**config.mk**
```make
export PLATFORM = ihp-sg13g2
export DESIGN_NAME = rst_seq_gen_flat
export DESIGN_NICKNAME = d
export VERILOG_FILES = /design/src/rtl/rst_seq_gen_pkg.sv /design/src/rtl/rst_seq_gen_if.sv /design/src/rtl/rst_seq_gen_sync.sv /design/src/rtl/rst_seq_gen.sv /design/src/flat_wrapper.sv
export SDC_FILE = /design/constraint.sdc
export NUM_CORES = 1
export LEC_CHECK = 0
export BUFFER_PORTS_ARGS = -buffer_cell sg13g2_buf_2
export CAP_MARGIN = 20
export CELL_PAD_IN_SITES_DETAIL_PLACEMENT = 1
export CELL_PAD_IN_SITES_GLOBAL_PLACEMENT = 1
export CORE_MARGIN = 17
export CORE_UTILIZATION = 25
export CTS_CLUSTER_SIZE = 5
export DETAILED_ROUTE_END_ITERATION = 8
export HOLD_SLACK_MARGIN = 0.15
export PLACE_DENSITY = 0.57
export SETUP_SLACK_MARGIN = 0.4
export SYNTH_ARGS = -nofsm -noshare
export SYNTH_HDL_FRONTEND = slang
export SYNTH_SLANG_ARGS = --single-unit
```
**constraint.sdc**
```tcl
create_clock -name CLK -period 1.1 [get_ports CLK]
set_input_delay 0.055 -clock CLK [delete_from_list [all_inputs] [get_ports CLK]]
set_output_delay 0.055 -clock CLK [all_outputs]
set_load 0.03 [all_outputs]
```
**src/rtl/rst_seq_gen_pkg.sv**
```systemverilog
// Shared types and sizing helpers for the staged reset sequencer.
// Pure declarations: no logic, no latency, no backpressure.
package rst_seq_pkg;

    typedef enum logic [1:0] {
        S_WAIT = 2'd0,
        S_REL  = 2'd1,
        S_DONE = 2'd2,
        S_HOLD = 2'd3
    } seq_state_e;

    localparam int DEF_NOUT  = 4;
    localparam int DEF_DLY   = 1;
    localparam int DEF_NSYNC = 2;

    function automatic int cnt_width(input int dly);
        return (dly < 1) ? 1 : $clog2(dly + 1);
    endfunction

    function automatic int idx_width(input int nout);
        return (nout <= 2) ? 1 : $clog2(nout);
    endfunction

endpackage

```
**src/rtl/rst_seq_gen_if.sv**
```systemverilog
// Reset fan-out bundle between the sequencer (master) and the per-domain consumers (slave).
// Wires only: no latency, no backpressure.
interface rst_seq_gen_if #(
    parameter int NOUT = rst_seq_pkg::DEF_NOUT
) ();
    logic            SRST;
    logic [NOUT-1:0] NRST;
    logic [NOUT-1:0] NPLS;
    logic            DONE;

    modport master (input SRST, output NRST, output NPLS, output DONE);
    modport slave  (output SRST, input NRST, input NPLS, input DONE);
endinterface

```
**src/rtl/rst_seq_gen_sync.sv**
```systemverilog
// Async-assert, sync-deassert reset synchronizer, NSTAGE flops deep (NSTAGE >= 1).
// Release latency NSTAGE edges; assertion is immediate; no backpressure.
module rst_sync_n #(
    parameter int NSTAGE = 2
) (
    input  logic CLK,
    input  logic NARST,
    output logic nrst_o
);
    logic [NSTAGE-1:0] sync_q;
    logic [NSTAGE:0]   shift_d;

    assign shift_d = {sync_q, 1'b1};

    always_ff @(posedge CLK or negedge NARST) begin
        if (!NARST) begin
            sync_q <= '0;
        end else begin
            sync_q <= shift_d[NSTAGE-1:0];
        end
    end

    assign nrst_o = sync_q[NSTAGE-1];
endmodule

```
**src/rtl/rst_seq_gen.sv**
```systemverilog
// Staged reset sequencer: NOUT active-low resets released DLY cycles apart, each preceded by a one-cycle NPLS low.
// First release NSYNC+DLY edges after NARST rises; SRST holds/restarts the sequence; no backpressure.
module rst_seq_gen
    import rst_seq_pkg::*;
#(
    parameter int NOUT  = DEF_NOUT,
    parameter int DLY   = DEF_DLY,
    parameter int NSYNC = DEF_NSYNC
) (
    input  logic         CLK,
    input  logic         NARST,
    rst_seq_gen_if.master bus
);
    localparam int CW = cnt_width(DLY);
    localparam int IW = idx_width(NOUT);

    localparam logic [CW-1:0] CNT_TC  = CW'(DLY - 1);
    localparam logic [IW-1:0] IDX_LST = IW'(NOUT - 1);

    logic            sync;
    seq_state_e      state_q, state_d;
    logic [CW-1:0]   cnt_q, cnt_d;
    logic [IW-1:0]   idx_q, idx_d;
    logic [NOUT-1:0] nrst_q, nrst_d;
    logic [NOUT-1:0] npls_q, npls_d;
    logic            done_q, done_d;

    // The state flop acts as the last synchronizer stage, so the WAIT->REL
    // edge is the NSYNC-th edge after NARST rises (edge R).
    rst_sync_n #(.NSTAGE(NSYNC - 1)) u_sync (
        .CLK    (CLK),
        .NARST  (NARST),
        .nrst_o (sync)
    );

    always_ff @(posedge CLK or negedge NARST) begin
        if (!NARST) begin
            state_q <= S_WAIT;
            cnt_q   <= '0;
            idx_q   <= '0;
            nrst_q  <= '0;
            npls_q  <= '1;
            done_q  <= 1'b0;
        end else begin
            state_q <= state_d;
            cnt_q   <= cnt_d;
            idx_q   <= idx_d;
            nrst_q  <= nrst_d;
            npls_q  <= npls_d;
            done_q  <= done_d;
        end
    end

    always_comb begin
        state_d = state_q;
        cnt_d   = cnt_q;
        idx_d   = idx_q;
        nrst_d  = nrst_q;
        done_d  = done_q;
        npls_d  = '1;

        unique case (state_q)
            S_WAIT: begin
                if (sync && !bus.SRST) begin
                    state_d = S_REL;
                    cnt_d   = '0;
                    idx_d   = '0;
                end
            end
            S_REL: begin
                if (bus.SRST) begin
                    state_d = S_HOLD;
                end else if (cnt_q == CNT_TC) begin
                    nrst_d[idx_q] = 1'b1;
                    cnt_d         = '0;
                    if (idx_q == IDX_LST) begin
                        state_d = S_DONE;
                        done_d  = 1'b1;
                    end else begin
                        idx_d = idx_q + 1'b1;
                    end
                end else begin
                    cnt_d = cnt_q + 1'b1;
                end
            end
            S_DONE: begin
                if (bus.SRST) begin
                    state_d = S_HOLD;
                end
            end
            S_HOLD: begin
                if (!bus.SRST) begin
                    state_d = S_REL;
                    cnt_d   = '0;
                    idx_d   = '0;
                end
            end
            default: state_d = S_WAIT;
        endcase

        if (state_d == S_HOLD) begin
            cnt_d  = '0;
            idx_d  = '0;
            nrst_d = '0;
            done_d = 1'b0;
        end

        // Pulse is derived from next-state so it sits exactly one cycle ahead of its release.
        if (state_d == S_REL && cnt_d == CNT_TC) begin
            npls_d[idx_d] = 1'b0;
        end
    end

    assign bus.NRST = nrst_q;
    assign bus.NPLS = npls_q;
    assign bus.DONE = done_q;
endmodule

```
**src/flat_wrapper.sv**
```systemverilog
// flat-port wrapper written by rule: the top's interface ports become plain ports
module rst_seq_gen_flat import rst_seq_pkg::*;
#(
    parameter int NOUT  = DEF_NOUT,
    parameter int DLY   = DEF_DLY,
    parameter int NSYNC = DEF_NSYNC
)
  (CLK, NARST, bus_SRST, bus_NRST, bus_NPLS, bus_DONE);
  rst_seq_gen_if #(.NOUT(NOUT)) bus_i ();
  input  logic CLK;
  input  logic NARST;
  input wire logic [$bits(bus_i.SRST)-1:0] bus_SRST;
  output wire logic [$bits(bus_i.NRST)-1:0] bus_NRST;
  output wire logic [$bits(bus_i.NPLS)-1:0] bus_NPLS;
  output wire logic [$bits(bus_i.DONE)-1:0] bus_DONE;
  assign bus_i.SRST = bus_SRST;
  assign bus_NRST = bus_i.NRST;
  assign bus_NPLS = bus_i.NPLS;
  assign bus_DONE = bus_i.DONE;
  rst_seq_gen #(.NOUT(NOUT), .DLY(DLY), .NSYNC(NSYNC)) u_core (.CLK(CLK), .NARST(NARST), .bus(bus_i));
endmodule
```
**ihp-sg13g2_excerpts/config.mk**
```make
# From ihp-sg13g2/config.mk (excerpt)
# The design's config.mk overrides what is set with ?=.
export DONT_USE_CELLS += \
sg13g2_lgcp_1 \
sg13g2_sighold \
sg13g2_slgcp_1 \
sg13g2_dfrbp_2
export MIN_ROUTING_LAYER    ?= Metal2
export MAX_ROUTING_LAYER    ?= Metal5
```
**ihp-sg13g2_excerpts/tech.lef**
```lef
# From ihp-sg13g2/lef/sg13g2_tech.lef (excerpt)
LAYER Metal2
  TYPE ROUTING ;
  DIRECTION VERTICAL ;
  PITCH 0.48 ;
  WIDTH 0.20 ;
END Metal2
LAYER Metal3
  TYPE ROUTING ;
  DIRECTION HORIZONTAL ;
  PITCH 0.42 ;
  WIDTH 0.20 ;
END Metal3
LAYER Metal4
  TYPE ROUTING ;
  DIRECTION VERTICAL ;
  PITCH 0.48 ;
  WIDTH 0.20 ;
END Metal4
LAYER Metal5
  TYPE ROUTING ;
  DIRECTION HORIZONTAL ;
  PITCH 0.42 ;
  WIDTH 0.20 ;
END Metal5
# From ihp-sg13g2/lef/sg13g2_stdcell.lef (excerpt)
SITE CoreSite
  CLASS CORE ;
  SIZE 0.48 BY 3.78 ;
END CoreSite
```
**ihp-sg13g2_excerpts/setRC.tcl**
```tcl
# From ihp-sg13g2/setRC.tcl (excerpt)
# Resistance in kohm and capacitance in pF, per um of wire. Final timing uses extracted values instead.
set_layer_rc -layer Metal2 -resistance 2.53519E-03 -capacitance 1.69121E-04
set_layer_rc -layer Metal3 -resistance 1.54329E-03 -capacitance 1.82832E-04
set_layer_rc -layer Metal4 -resistance 6.31424E-04 -capacitance 1.66454E-04
set_layer_rc -layer Metal5 -resistance 6.84051E-04 -capacitance 8.57431E-05
set_wire_rc -signal -resistance 2.07259E-03 -capacitance 1.73072E-04
set_wire_rc -clock -resistance 2.48603E-03 -capacitance 1.44812E-04
```
**ihp-sg13g2_excerpts/cells.lib**
```liberty
/* An excerpt, not the whole library; the values are those that the flow read. It holds, for a
   selection of cell families, the type with the most instances after synthesis (run 1). It also
   covers part of the worst setup path after synthesis (run 1). Some of that path's arcs have their
   delay table, with only the index points near the path's slews and loads. Where several tables fit
   an arc's edges, the slowest sets its delay; tables that set no delay on this path are left out.
   Everything else is left out. */
/* ihp-sg13g2/lib/sg13g2_stdcell_typ_1p20V_25C.lib */
library (sg13g2_stdcell_typ_1p20V_25C) {
  delay_model : table_lookup;
  capacitive_load_unit (1,pf);
  leakage_power_unit : "1pW";
  time_unit : "1ns";
  voltage_unit : "1V";
  nom_temperature : 25;
  nom_voltage : 1.2;
  operating_conditions (sg13g2_stdcell_typ_1p20V_25C) {
    process : 1;
    temperature : 25;
    voltage : 1.2;
  }
  lu_table_template (TIMING_DELAY_7x7ds1) {
    variable_1 : input_net_transition;
    variable_2 : total_output_net_capacitance;
  }
  cell (sg13g2_a21oi_1) {
    area : 9.072;
    cell_leakage_power : 114.477;
    pin (Y) {
      direction : "output";
      function : "!((A1*A2)+B1)";
      max_capacitance : 0.3;
    }
    pin (A1) {
      direction : "input";
      capacitance : 0.00301392;
    }
    pin (A2) {
      direction : "input";
      capacitance : 0.00304949;
    }
    pin (B1) {
      direction : "input";
      capacitance : 0.00287829;
    }
  }
  cell (sg13g2_a21oi_2) {
    area : 14.5152;
    pin (Y) {
      direction : "output";
      function : "!((A1*A2)+B1)";
      max_capacitance : 0.6;
      timing () {
        related_pin : "B1";
        timing_sense : negative_unate;
        timing_type : combinational;
        when : "(A1 * !A2)";
        cell_fall (TIMING_DELAY_7x7ds1) {
          index_1 ("0.0186, 0.0966");
          index_2 ("0.001, 0.0468");
          values ( \
            "0.0200406, 0.0739098", \
            "0.0394624, 0.119988" \
          );
        }
      }
    }
    pin (A1) {
      direction : "input";
      capacitance : 0.00581304;
    }
    pin (A2) {
      direction : "input";
      capacitance : 0.00608028;
    }
    pin (B1) {
      direction : "input";
      capacitance : 0.00564011;
    }
  }
  cell (sg13g2_dfrbpq_1) {
    area : 48.9888;
    cell_leakage_power : 510.516;
    pin (Q) {
      direction : "output";
      function : "IQ";
      max_capacitance : 0.3;
      timing () {
        related_pin : "CLK";
        timing_sense : non_unate;
        timing_type : rising_edge;
        cell_rise (TIMING_DELAY_7x7ds1) {
          index_1 ("0.0186, 0.0966");
          index_2 ("0.0234, 0.039, 0.0648");
          values ( \
            "0.221556, 0.264872, 0.336742", \
            "0.259702, 0.303134, 0.374646" \
          );
        }
      }
    }
    pin (CLK) {
      direction : "input";
      capacitance : 0.00276968;
    }
    pin (D) {
      direction : "input";
      capacitance : 0.00141962;
    }
    pin (RESET_B) {
      direction : "input";
      capacitance : 0.00508666;
    }
    ff (IQ,IQN) {
      clear : "RESET_B'";
      clocked_on : "CLK";
      next_state : "D";
    }
  }
  cell (sg13g2_inv_1) {
    area : 5.4432;
    cell_leakage_power : 63.0032;
    pin (Y) {
      direction : "output";
      function : "!(A)";
      max_capacitance : 0.3;
    }
    pin (A) {
      direction : "input";
      capacitance : 0.00286745;
    }
  }
  cell (sg13g2_nand2_1) {
    area : 7.2576;
    cell_leakage_power : 81.2456;
    pin (Y) {
      direction : "output";
      function : "!(A*B)";
      max_capacitance : 0.3;
    }
    pin (A) {
      direction : "input";
      capacitance : 0.00288593;
    }
    pin (B) {
      direction : "input";
      capacitance : 0.00297812;
    }
  }
  cell (sg13g2_nand2b_1) {
    area : 9.072;
    pin (Y) {
      direction : "output";
      function : "!(!A_N*B)";
      max_capacitance : 0.3;
      timing () {
        related_pin : "A_N";
        timing_sense : positive_unate;
        timing_type : combinational;
        cell_rise (TIMING_DELAY_7x7ds1) {
          index_1 ("0.0186, 0.0966, 0.174, 0.3294");
          index_2 ("0.001, 0.0234");
          values ( \
            "0.0520899, 0.117563", \
            "0.0854411, 0.151485", \
            "0.106475, 0.173123", \
            "0.136113, 0.205001" \
          );
        }
      }
    }
    pin (A_N) {
      direction : "input";
      capacitance : 0.00224218;
    }
    pin (B) {
      direction : "input";
      capacitance : 0.00302537;
    }
  }
  cell (sg13g2_nor2_1) {
    area : 7.2576;
    cell_leakage_power : 82.9235;
    pin (Y) {
      direction : "output";
      function : "!(A+B)";
      max_capacitance : 0.3;
    }
    pin (A) {
      direction : "input";
      capacitance : 0.00304068;
    }
    pin (B) {
      direction : "input";
      capacitance : 0.00291906;
    }
  }
  cell (sg13g2_nor3_1) {
    area : 9.072;
    pin (Y) {
      direction : "output";
      function : "!(A+B+C)";
      max_capacitance : 0.3;
      timing () {
        related_pin : "A";
        timing_sense : negative_unate;
        timing_type : combinational;
        cell_rise (TIMING_DELAY_7x7ds1) {
          index_1 ("0.0186, 0.0966, 0.174");
          index_2 ("0.001, 0.0234, 0.039");
          values ( \
            "0.0767666, 0.275602, 0.412142", \
            "0.10234, 0.302984, 0.439952", \
            "0.117871, 0.324683, 0.461865" \
          );
        }
      }
    }
    pin (A) {
      direction : "input";
      capacitance : 0.00301098;
    }
    pin (B) {
      direction : "input";
      capacitance : 0.00302226;
    }
    pin (C) {
      direction : "input";
      capacitance : 0.00289876;
    }
  }
  cell (sg13g2_or3_1) {
    area : 12.7008;
    pin (X) {
      direction : "output";
      function : "(A+B+C)";
      max_capacitance : 0.3;
      timing () {
        related_pin : "B";
        timing_sense : positive_unate;
        timing_type : combinational;
        cell_fall (TIMING_DELAY_7x7ds1) {
          index_1 ("0.0186, 0.0966");
          index_2 ("0.001, 0.0234");
          values ( \
            "0.128107, 0.203094", \
            "0.156272, 0.231527" \
          );
        }
      }
    }
    pin (A) {
      direction : "input";
      capacitance : 0.00259423;
    }
    pin (B) {
      direction : "input";
      capacitance : 0.00252763;
    }
    pin (C) {
      direction : "input";
      capacitance : 0.00240308;
    }
  }
}
```
==> Use of the excerpt's cells after synthesis (run 1) <==
{ "synth_cells_by_type": {"columns": ["cell_type", "n", "total_area_um2"], "rows": [
  ["dfrbpq_1", 15, 734.8],
  ["nor2_1", 12, 87.1],
  ["nand2_1", 8, 58.1],
  ["a21oi_1", 7, 63.5],
  ["inv_1", 6, 32.7],
  ["nor3_1", 5, 45.4],
  ["nand2b_1", 2, 18.1],
  ["a21oi_2", 1, 14.5],
  ["or3_1", 1, 12.7],
  ["other types (18)", 29, 326.4],
  ["total", 86, 1393.3]
]} }

==> Slew, load and delay along the worst setup path after synthesis (run 1) <==
OpenSTA, ideal clock, no wires.
{ "synth_launch": {"kind": "reg-to-reg", "launch_clk_at_ns": 0.0000} }
{ "synth_path_arcs": {"columns": ["cell_type", "pins", "edge_in_out", "input_transition_ns", "fanout", "load_cap_pF", "cell_delay_ns", "t_out_ns"], "rows": [
  ["dfrbpq_1", "CLK -> Q", "rise -> rise", 0.0000, 8, 0.0288, 0.2274, 0.2274],
  ["nand2b_1", "A_N -> Y", "rise -> rise", 0.1248, 3, 0.0117, 0.1248, 0.3522],
  ["a21oi_2", "B1 -> Y", "rise -> fall", 0.0735, 2, 0.0055, 0.0409, 0.3931],
  ["or3_1", "B -> X", "fall -> fall", 0.0396, 2, 0.0061, 0.1528, 0.5459],
  ["nor3_1", "A -> Y", "fall -> rise", 0.0437, 1, 0.0014, 0.0886, 0.6345]
]} }
{ "synth_path_end": {"arrival_time_ns": 0.6345, "required_time_ns": 0.9699, "slack_ns": 0.3354} }

==> impl_metrics.tcl, run 1 <==
set metrics [dict create \
    area_delta_synth_final_pct 41.7 \
    clock-sinks 15 \
    placed_cells 100 \
    max-cap-violations 0 \
    cp_max_fo 8 \
    drive_above_1_share_pct 39.4 \
    clkLatencyLatePin_ps 190 \
    wl_um 3060 \
    drt_pass1_iterations 4 \
    drtIter0Drc 40 \
    antenna_found_initial 0 \
    cts.clk_slew.worst_paths_ps 40 \
    port_buffers 11 \
    fmax_mhz 1240 \
    hold_violations 0 \
    synthCells 86 \
    antenna_cells 0 \
    holdCritStartpoint "bus_SRST" \
    start_util_pct 26.2 \
    cts_tree "built" \
    synth_simple_gate_area_share_pct 27.3 \
    power.density_nw_per_um2 667 \
    setup_viol 0 \
    r2r-start "u_core.state_q[1]$_DFF_PN0_" \
    power_w 0.00132 \
    hold_path_class "input pin to flip-flop" \
    yosysSeqAreaShare_pct 52.7 \
    clock-root-buffer "buf_4" \
    instances_no_fill 137 \
    overflow 0 \
    synth_top_flop_cell "dfrbpq_1" \
    tap_cells 0 \
    num_rows 19 \
    wire_per_inst_um 22.4 \
    r2r_slack_ps 290 \
    avgSynthCellArea_um2 16.2 \
    period_needed_ps 808 \
    fin_crit_sh_pct 73.4 \
    drv_slew 0 \
    cp.arrival_ps 870 \
    synthesis.nets 89 \
    drv_fanout 0 \
    pin_count 12 \
    grtUsageTotal_pct 3.88 \
    cp_common_cell "a21o_1" \
    power_leakage_nw 203 \
    cp-startpoint "u_core.state_q[1]$_DFF_PN0_" \
    tightest_slew_ps 171 \
    crit_type "flip-flop to flip-flop" \
    numCtsBuffers 5 \
    h-tree-depth 2 \
    drc 0 \
    ys_seq_elements 15 \
    dp_hpwl_um 1970 \
    synth_mux_area_share_pct 0 \
    design.core.area_um2 5310 \
    die_h_um 109 \
    cp_cell_sequence "buf_1 > a21o_1 > a21o_1 > a22oi_1 > nor2_1" \
    rsz0062_at_grt "true" \
    status "complete, no violations" \
    via_per_inst 5.53 \
    layout_common_cells "buf_1, buf_2, dfrbpq_1" \
    synth_warnings 1 \
    timing.setup.tns_ps 0 \
    die_area_um2 11800 \
    synth-xor-area-share_pct 0 \
    slowest_stage "dfrbpq_2" \
    fin_skew_ps 8.23 \
    route.vias.total 758 \
    startpoint_type "flip-flop" \
    syn_area_um2 1390 \
    die_x_um 109 \
    slew_headroom_pct 93.2 \
    crit_family "compound AO/OA/AOI/OAI gates" \
    path_buf_inv 1 \
    grt_max_degree 9 \
    place.gp.congestion 0.460 \
    synth_comb_area_leader "simple AND/OR/NAND/NOR gates" \
    endpoint_kind "flip-flop" \
    synth_compound_area_share_pct 13.1 \
    grt_pass1_wl_um 4950 \
    grt_pass1_vias 783 \
    cpPeakStageDelay_ps 220 \
    ir_worst_vdd_uv 5010 \
    critPathRequiredTime_ps 1170 \
    cts_max_path_buffers 2 \
    nets 139 \
    synth_cell_types 27 \
    final_common_cell "buf_1" \
    antenna_left 0 \
]
-- final timing paths --
path                                                  end  depth (start not counted)
hold / removal               u_core.bus.NPLS[3]$_DFF_PN1_                          4
hold reg to reg               u_core.bus.DONE$_DFFE_PN0P_                          2
setup reg to reg             u_core.bus.NPLS[2]$_DFF_PN1_                          5
min in group asynchronous  u_core.bus.NRST[3]$_DFFE_PN0P_                          2
setup / recovery             u_core.bus.NPLS[2]$_DFF_PN1_                          5
max in group asynchronous       u_core.idx_q[0]$_DFF_PN0_                          2
-- power by group --
part	internal [W]	total [W]	switching [W]
registers	0.000776	0.000796	0.0000195
clock network	0.000189	0.000326	0.000136
logic	0.0000856	0.000195	0.000109
total	0.00105	0.00132	0.000265
-- state kept, by name, summed over array words and instances (netlist names) --
register and cells:
u_core.bus.DONE 1, u_core.bus.NPLS 4, u_core.u_sync.nrst_o 1, u_core.state_q 2, u_core.cnt_q 1, u_core.bus.NRST 4, u_core.idx_q 2
-- synthesized netlist by cell type, types with 2 or more instances --
master | n | area [um^2]
a22oi_1 | 4 | 43.4
o21ai_1 | 4 | 36.3
nor4_1 | 2 | 21.8
nand2_1 | 8 | 58.1
nor2_1 | 12 | 87.1
dfrbpq_1 | 15 | 735
inv_1 | 6 | 32.7
a21oi_1 | 7 | 63.5
nor3_1 | 5 | 45.4
a21o_1 | 2 | 25.4
inv_4 | 2 | 21.8
nand2b_1 | 2 | 18.1
nor2b_2 | 2 | 25.4
and2_1 | 2 | 18.1
-- cell type report --
type	count	area (um^2)
fillers	405	3330
flip-flops and latches	15	744
multi-input cells	60	655
repair buffers	45	421
clock buffers	7	87.1
inverters	8	54.4
tie cells	1	7.26
clock inverters	1	5.44
-- per-layer routing --
layer | routed length (um) | part of all wire [%] | track usage (%)
Metal5 | 0 | 0 | 0
Metal4 | 41 | 1.3 | 0
Metal3 | 1270 | 41 | 5.94
Metal2 | 1750 | 57 | 10.1
-- timing repair --
item | CTS | global route
setup buffers | 18 | 8
pin swaps | 12 | 12
cloned | 0 | 0
hold buffers | 3 | 0
hold endpoints to repair | 7 | 0
endpoints found under the setup margin | 14 | 14
gates resized for setup | 13 | 9
-- logic make-up (layout without fill, tap and decap cells) --
| family | Yosys count | count (layout) |
|---|---|---|
| buffers and inverters | 10 | 61 |
| AOI/OAI and AO/OA | 18 | 18 |
| other | 1 | 1 |
| DFF | 15 | 15 |
| and+or+nand+nor | 42 | 42 |
-- metrics by stage --
| step | setup WS (ps) | hold slack [ps] | cell area, um^2 | util [%] |
|---|---|---|---|---|
| 4_1_cts | 299 | 154 | 1850 | 34.9 |
| 2_1_floorplan | 383 | 152 | 1400 | - |
| 6_report | 292 | 168 | 1970 | 37.2 |
| 5_1_grt | 243 | 184 | 1970 | 37.2 |
| 3_3_place_gp | 294 | 283 | 1500 | 28.3 |
| 3_5_place_dp | 275 | 292 | 1500 | 28.3 |
-- worst min-delay path, cell delays in order --
cell	delay [ps]
buf_2	100
inv_4	70
nand2_2	60
nor4_1	40
No activity file was read; power rests on OpenSTA's default activity.
==> run 2, diff against run 1 <==
clock period = 0.8 ns   (was 1.1 ns; I/O delays follow)
==> impl_metrics.tcl, run 2 (synthesis gave the netlist of run 1 again) <==
set metrics [dict create \
    status "complete, no violations" \
    overflow 0 \
    antenna_left 0 \
    wl_um 2850 \
    instances_no_fill 130 \
    pin_count 12 \
    setup_viol 0 \
    drtIter0Drc 43 \
    drv_slew 0 \
    layout_common_cells "buf_1, buf_2, buf_8" \
    power.density_nw_per_um2 907 \
    num_rows 19 \
    port_buffers 11 \
    timing.rr.end "u_core.bus.NPLS[1]$_DFF_PN1_" \
    final_util_pct 38.0 \
    cts.clk_slew.worst_paths_ps 40 \
    fin_crit_sh_pct 98.0 \
    drt_pass1_iterations 3 \
    grtUsageTotal_pct 3.58 \
    die_x_um 109 \
    place_ws_ps -6.44 \
    die_h_um 109 \
    hold_violations 0 \
    period_needed_ps 784 \
    numCtsBuffers 5 \
    grt_pass1_vias 736 \
    hold_path_class "input pin to async pin" \
    via_per_inst 5.33 \
    antenna_cells 0 \
    cts_tree "built" \
    dp_hpwl_um 2010 \
    clock-sinks 15 \
    place.gp.congestion 0.466 \
    clock-root-buffer "buf_4" \
    fmax_mhz 1280 \
    start_util_pct 26.2 \
    startpoint_type "flip-flop" \
    critPathRequiredTime_ps 860 \
    drc 0 \
    cp_max_fo 7 \
    r2r-start "u_core.state_q[1]$_DFF_PN0_" \
    cp.arrival_ps 840 \
    clkLatencyLatePin_ps 180 \
    wire_per_inst_um 22.0 \
    power_leakage_nw 208 \
    crit_type "flip-flop to flip-flop" \
    drv_fanout 0 \
    worst_slack_ps 16.2 \
    power_w 0.00183 \
    cts_max_path_buffers 2 \
    antenna_found_initial 0 \
    drive_above_1_share_pct 47.7 \
    reg2reg_depth 5 \
    rsz0062_at_grt "true" \
    placed_cells 106 \
    slew_headroom_pct 94.9 \
    max-cap-violations 0 \
    r2r_slack_ps 20 \
    final_common_cell "buf_1" \
    ir_worst_vdd_uv 8400 \
    h-tree-depth 2 \
    tap_cells 0 \
    area_delta_synth_final_pct 44.7 \
    endpoint_kind "flip-flop" \
    grt_pass1_wl_um 4720 \
    die_area_um2 11800 \
    design.core.area_um2 5310 \
    grt_max_degree 9 \
    nets 132 \
    fin_skew_ps 5.17 \
    tightest_slew_ps 129 \
    route.vias.total 693 \
]
run 2: cell types whose count changed in the layout (fill, tap and decap cells not counted), sizes merged:
cell	change
buf	-4
dlygate4sd3	-3
run 2: repair_timing:
action	in CTS	in global routing
setup buffers	13	3
gates resized for setup	39	10
setup endpoints to repair	23	23
pin swaps	13	7
hold endpoints to repair	8	8
run 2: per-layer routing:
layer   global-route usage (%)  up-vias  wire length [um]
Metal5                       0        -                 0
Metal4                       0        0                 0
Metal3                    5.19        0              1160
Metal2                    9.74      309              1700
Metal1                       -      384                 -
run 2: final cells by class:
type                            instances  area [um^2]
Sequential cell                        15          749
Fill cell                             372         3290
Inverter                                8         61.7
Multi-Input combinational cell         60          659
Timing Repair Buffer                   38          446
Clock inverter                          1         5.44
Tie cell                                1         7.26
Clock buffer                            7         87.1
run 2: worst max-delay path by stage:
stage	from	to	slack, ps	cells past startpoint
final	u_core.state_q[1]$_DFF_PN0_	u_core.bus.NPLS[1]$_DFF_PN1_	20	5
after global routing	u_core.state_q[1]$_DFF_PN0_	u_core.bus.NPLS[1]$_DFF_PN1_	-30	5
after CTS	u_core.state_q[1]$_DFF_PN0_	u_core.bus.NPLS[1]$_DFF_PN1_	40	4
after detailed placement	u_core.state_q[1]$_DFF_PN0_	u_core.bus.NPLS[1]$_DFF_PN1_	-6	4
after global placement	u_core.state_q[1]$_DFF_PN0_	u_core.bus.NPLS[1]$_DFF_PN1_	0.6	4
after floorplan	u_core.state_q[1]$_DFF_PN0_	u_core.bus.NPLS[1]$_DFF_PN1_	80	4
run 2: critical path: stages, from the launching register on:
cell	delay [ps]
dfrbpq_2	220
buf_2	90
nor2b_2	70
buf_2	110
a22oi_1	80
nor3_2	90
run 2: through the flow:
step                area [um^2]  setup TNS, ps  hold WS, ps
finish                     2020              0          113
global route               2020          -91.0          118
CTS                        1950              0          113
detailed placement         1560          -6.44          289
global placement           1560              0          282
floorplan                  1400              0          137
run 2: power breakdown:
group | internal (W) | switching, W | total, W
logic | 0.000139 | 0.000149 | 0.000287
clock network | 0.000260 | 0.000181 | 0.000441
registers | 0.00107 | 0.0000289 | 0.00110
total | 0.00147 | 0.000358 | 0.00183
==> run 3, diff against run 2 <==
CTS_BUF_LIST = sg13g2_buf_16   (was default)
==> impl_metrics.tcl, run 3 (synthesis gave the netlist of run 1 again) <==
set metrics [dict create \
    num_rows 19 \
    timing.rr.end "u_core.bus.NPLS[1]$_DFF_PN1_" \
    cts_max_path_buffers 2 \
    cts_tree "built" \
    drc 0 \
    tightest_slew_ps 129 \
    layout_common_cells "buf_1, buf_8, dfrbpq_2" \
    fin_crit_sh_pct 97.2 \
    antenna_left 0 \
    power_leakage_nw 206 \
    via_per_inst 5.44 \
    status "complete, no violations" \
    final_common_cell "buf_1" \
    crit_type "flip-flop to flip-flop" \
    instances_no_fill 124 \
    numCtsBuffers 5 \
    metal4_wirelength_um 17 \
    drv_slew 0 \
    startpoint_type "flip-flop" \
    timing.setup.tns_ps 0 \
    hold_violations 0 \
    antenna_found_initial 0 \
    fin_skew_ps 0.919 \
    r2r-start "u_core.state_q[1]$_DFF_PN0_" \
    wire_per_inst_um 22.9 \
    slew_headroom_pct 94.9 \
    cts.clk_slew.worst_paths_ps 20 \
    design.core.area_um2 5310 \
    cp-startpoint "u_core.state_q[1]$_DFF_PN0_" \
    overflow 0 \
    drv_fanout 0 \
    clock-sinks 15 \
    cp_cell_sequence "nand2b_2 > a21oi_2 > or3_1 > nor3_2" \
    route.vias.total 674 \
    power_w 0.00258 \
    power.density_nw_per_um2 1220 \
    start_util_pct 26.2 \
    drt_pass1_iterations 4 \
    drive_above_1_share_pct 49.2 \
    die_x_um 109 \
    ir_worst_vdd_uv 12200 \
    rsz0062_at_grt "true" \
    worstSetupEndpoint "u_core.bus.NPLS[1]$_DFF_PN1_" \
    grtUsageTotal_pct 3.49 \
    cts_hold_buf 0 \
    hold_path_class "input pin to async pin" \
    antenna_cells 0 \
    die_h_um 109 \
    cp_max_fo 7 \
    placed_cells 106 \
    max-cap-violations 0 \
    drtIter0Drc 25 \
    fmax_mhz 1290 \
    dr_wl_metal3_um 1110 \
    clock-root-buffer "buf_16" \
    reg2reg_depth 4 \
    nets 126 \
    critPathRequiredTime_ps 800 \
    tap_cells 0 \
    wl_um 2840 \
    worst_slack_ps 22.1 \
    place_ws_ps -6.44 \
    cpPeakStageDelay_ps 220 \
    wl_metal2_um 1710 \
    grt_max_degree 9 \
    endpoint_kind "flip-flop" \
    slowest_stage "dfrbpq_2" \
    h-tree-depth 2 \
    cp.arrival_ps 780 \
    dp_hpwl_um 2010 \
    setup_viol 0 \
    port_buffers 11 \
    clkLatencyLatePin_ps 130 \
    area_delta_synth_final_pct 52.0 \
    period_needed_ps 778 \
    grt_pass1_vias 727 \
    die_area_um2 11800 \
    top_layer_used "Metal4" \
    pin_count 12 \
    grt_pass1_wl_um 4620 \
    r2r_slack_ps 20 \
    place.gp.congestion 0.466 \
]
-- run 3: cell types whose count changed in the layout (fill, tap and decap cells not counted), sizes merged --
cell  change
buf       -8
inv       +2
-- run 3: metrics by stage --
step	util [%]	area [um^2]	hold WS, ps
final	39.9	2120	161
after global routing	39.9	2120	177
after CTS	39.1	2080	165
after detailed placement	29.3	1560	289
after global placement	29.3	1560	282
after floorplan	-	1400	137
-- run 3: how the worst min path moves through the flow --
stage | start | end | slack (ps) | depth (start not counted)
after floorplan | NARST | u_core.bus.DONE$_DFFE_PN0P_ | 140 | 0
after global placement | bus_SRST | u_core.state_q[0]$_DFF_PN0_ | 280 | 3
after detailed placement | u_core.bus.NRST[2]$_DFFE_PN0P_ | u_core.bus.NRST[2]$_DFFE_PN0P_ | 290 | 2
after CTS | NARST | u_core.bus.NRST[3]$_DFFE_PN0P_ | 170 | 1
after global routing | NARST | u_core.bus.NRST[3]$_DFFE_PN0P_ | 180 | 1
final | NARST | u_core.bus.NRST[3]$_DFFE_PN0P_ | 160 | 1
-- run 3: final cells by class --
type,count,area [um^2]
clock inverters,3,16.3
flip-flops and latches,15,751
inverters,8,61.7
fillers,364,3190
tie cells,1,7.26
repair buffers,32,401
clock buffers,5,227
multi-input cells,60,653
-- run 3: per-layer routing --
metal	global-route usage, %	up-vias
Metal1	-	373
Metal2	9.62	299
Metal3	4.98	2
Metal4	0	0
Metal5	0	-
-- run 3: repair_timing --
| action | in CTS | in global routing |
|---|---|---|
| pin swaps | 12 | 6 |
| endpoints found under the hold margin | 0 | 0 |
| setup endpoints to repair | 23 | 23 |
| setup buffers | 10 | 0 |
| gates resized for setup | 38 | 10 |
-- run 3: power by group --
part	switching, W	internal (W)
clock	0.000280	0.000918
sequential	0.0000305	0.00108
combinational	0.000143	0.000133
total	0.000453	0.00213
-- run 3: critical path, delay by kind of cell (launching register included) --
family             cells  cell delay [ps]
DFF                    1              220
AOI/OAI and AO/OA      1               50
and+or+nand+nor        3              390
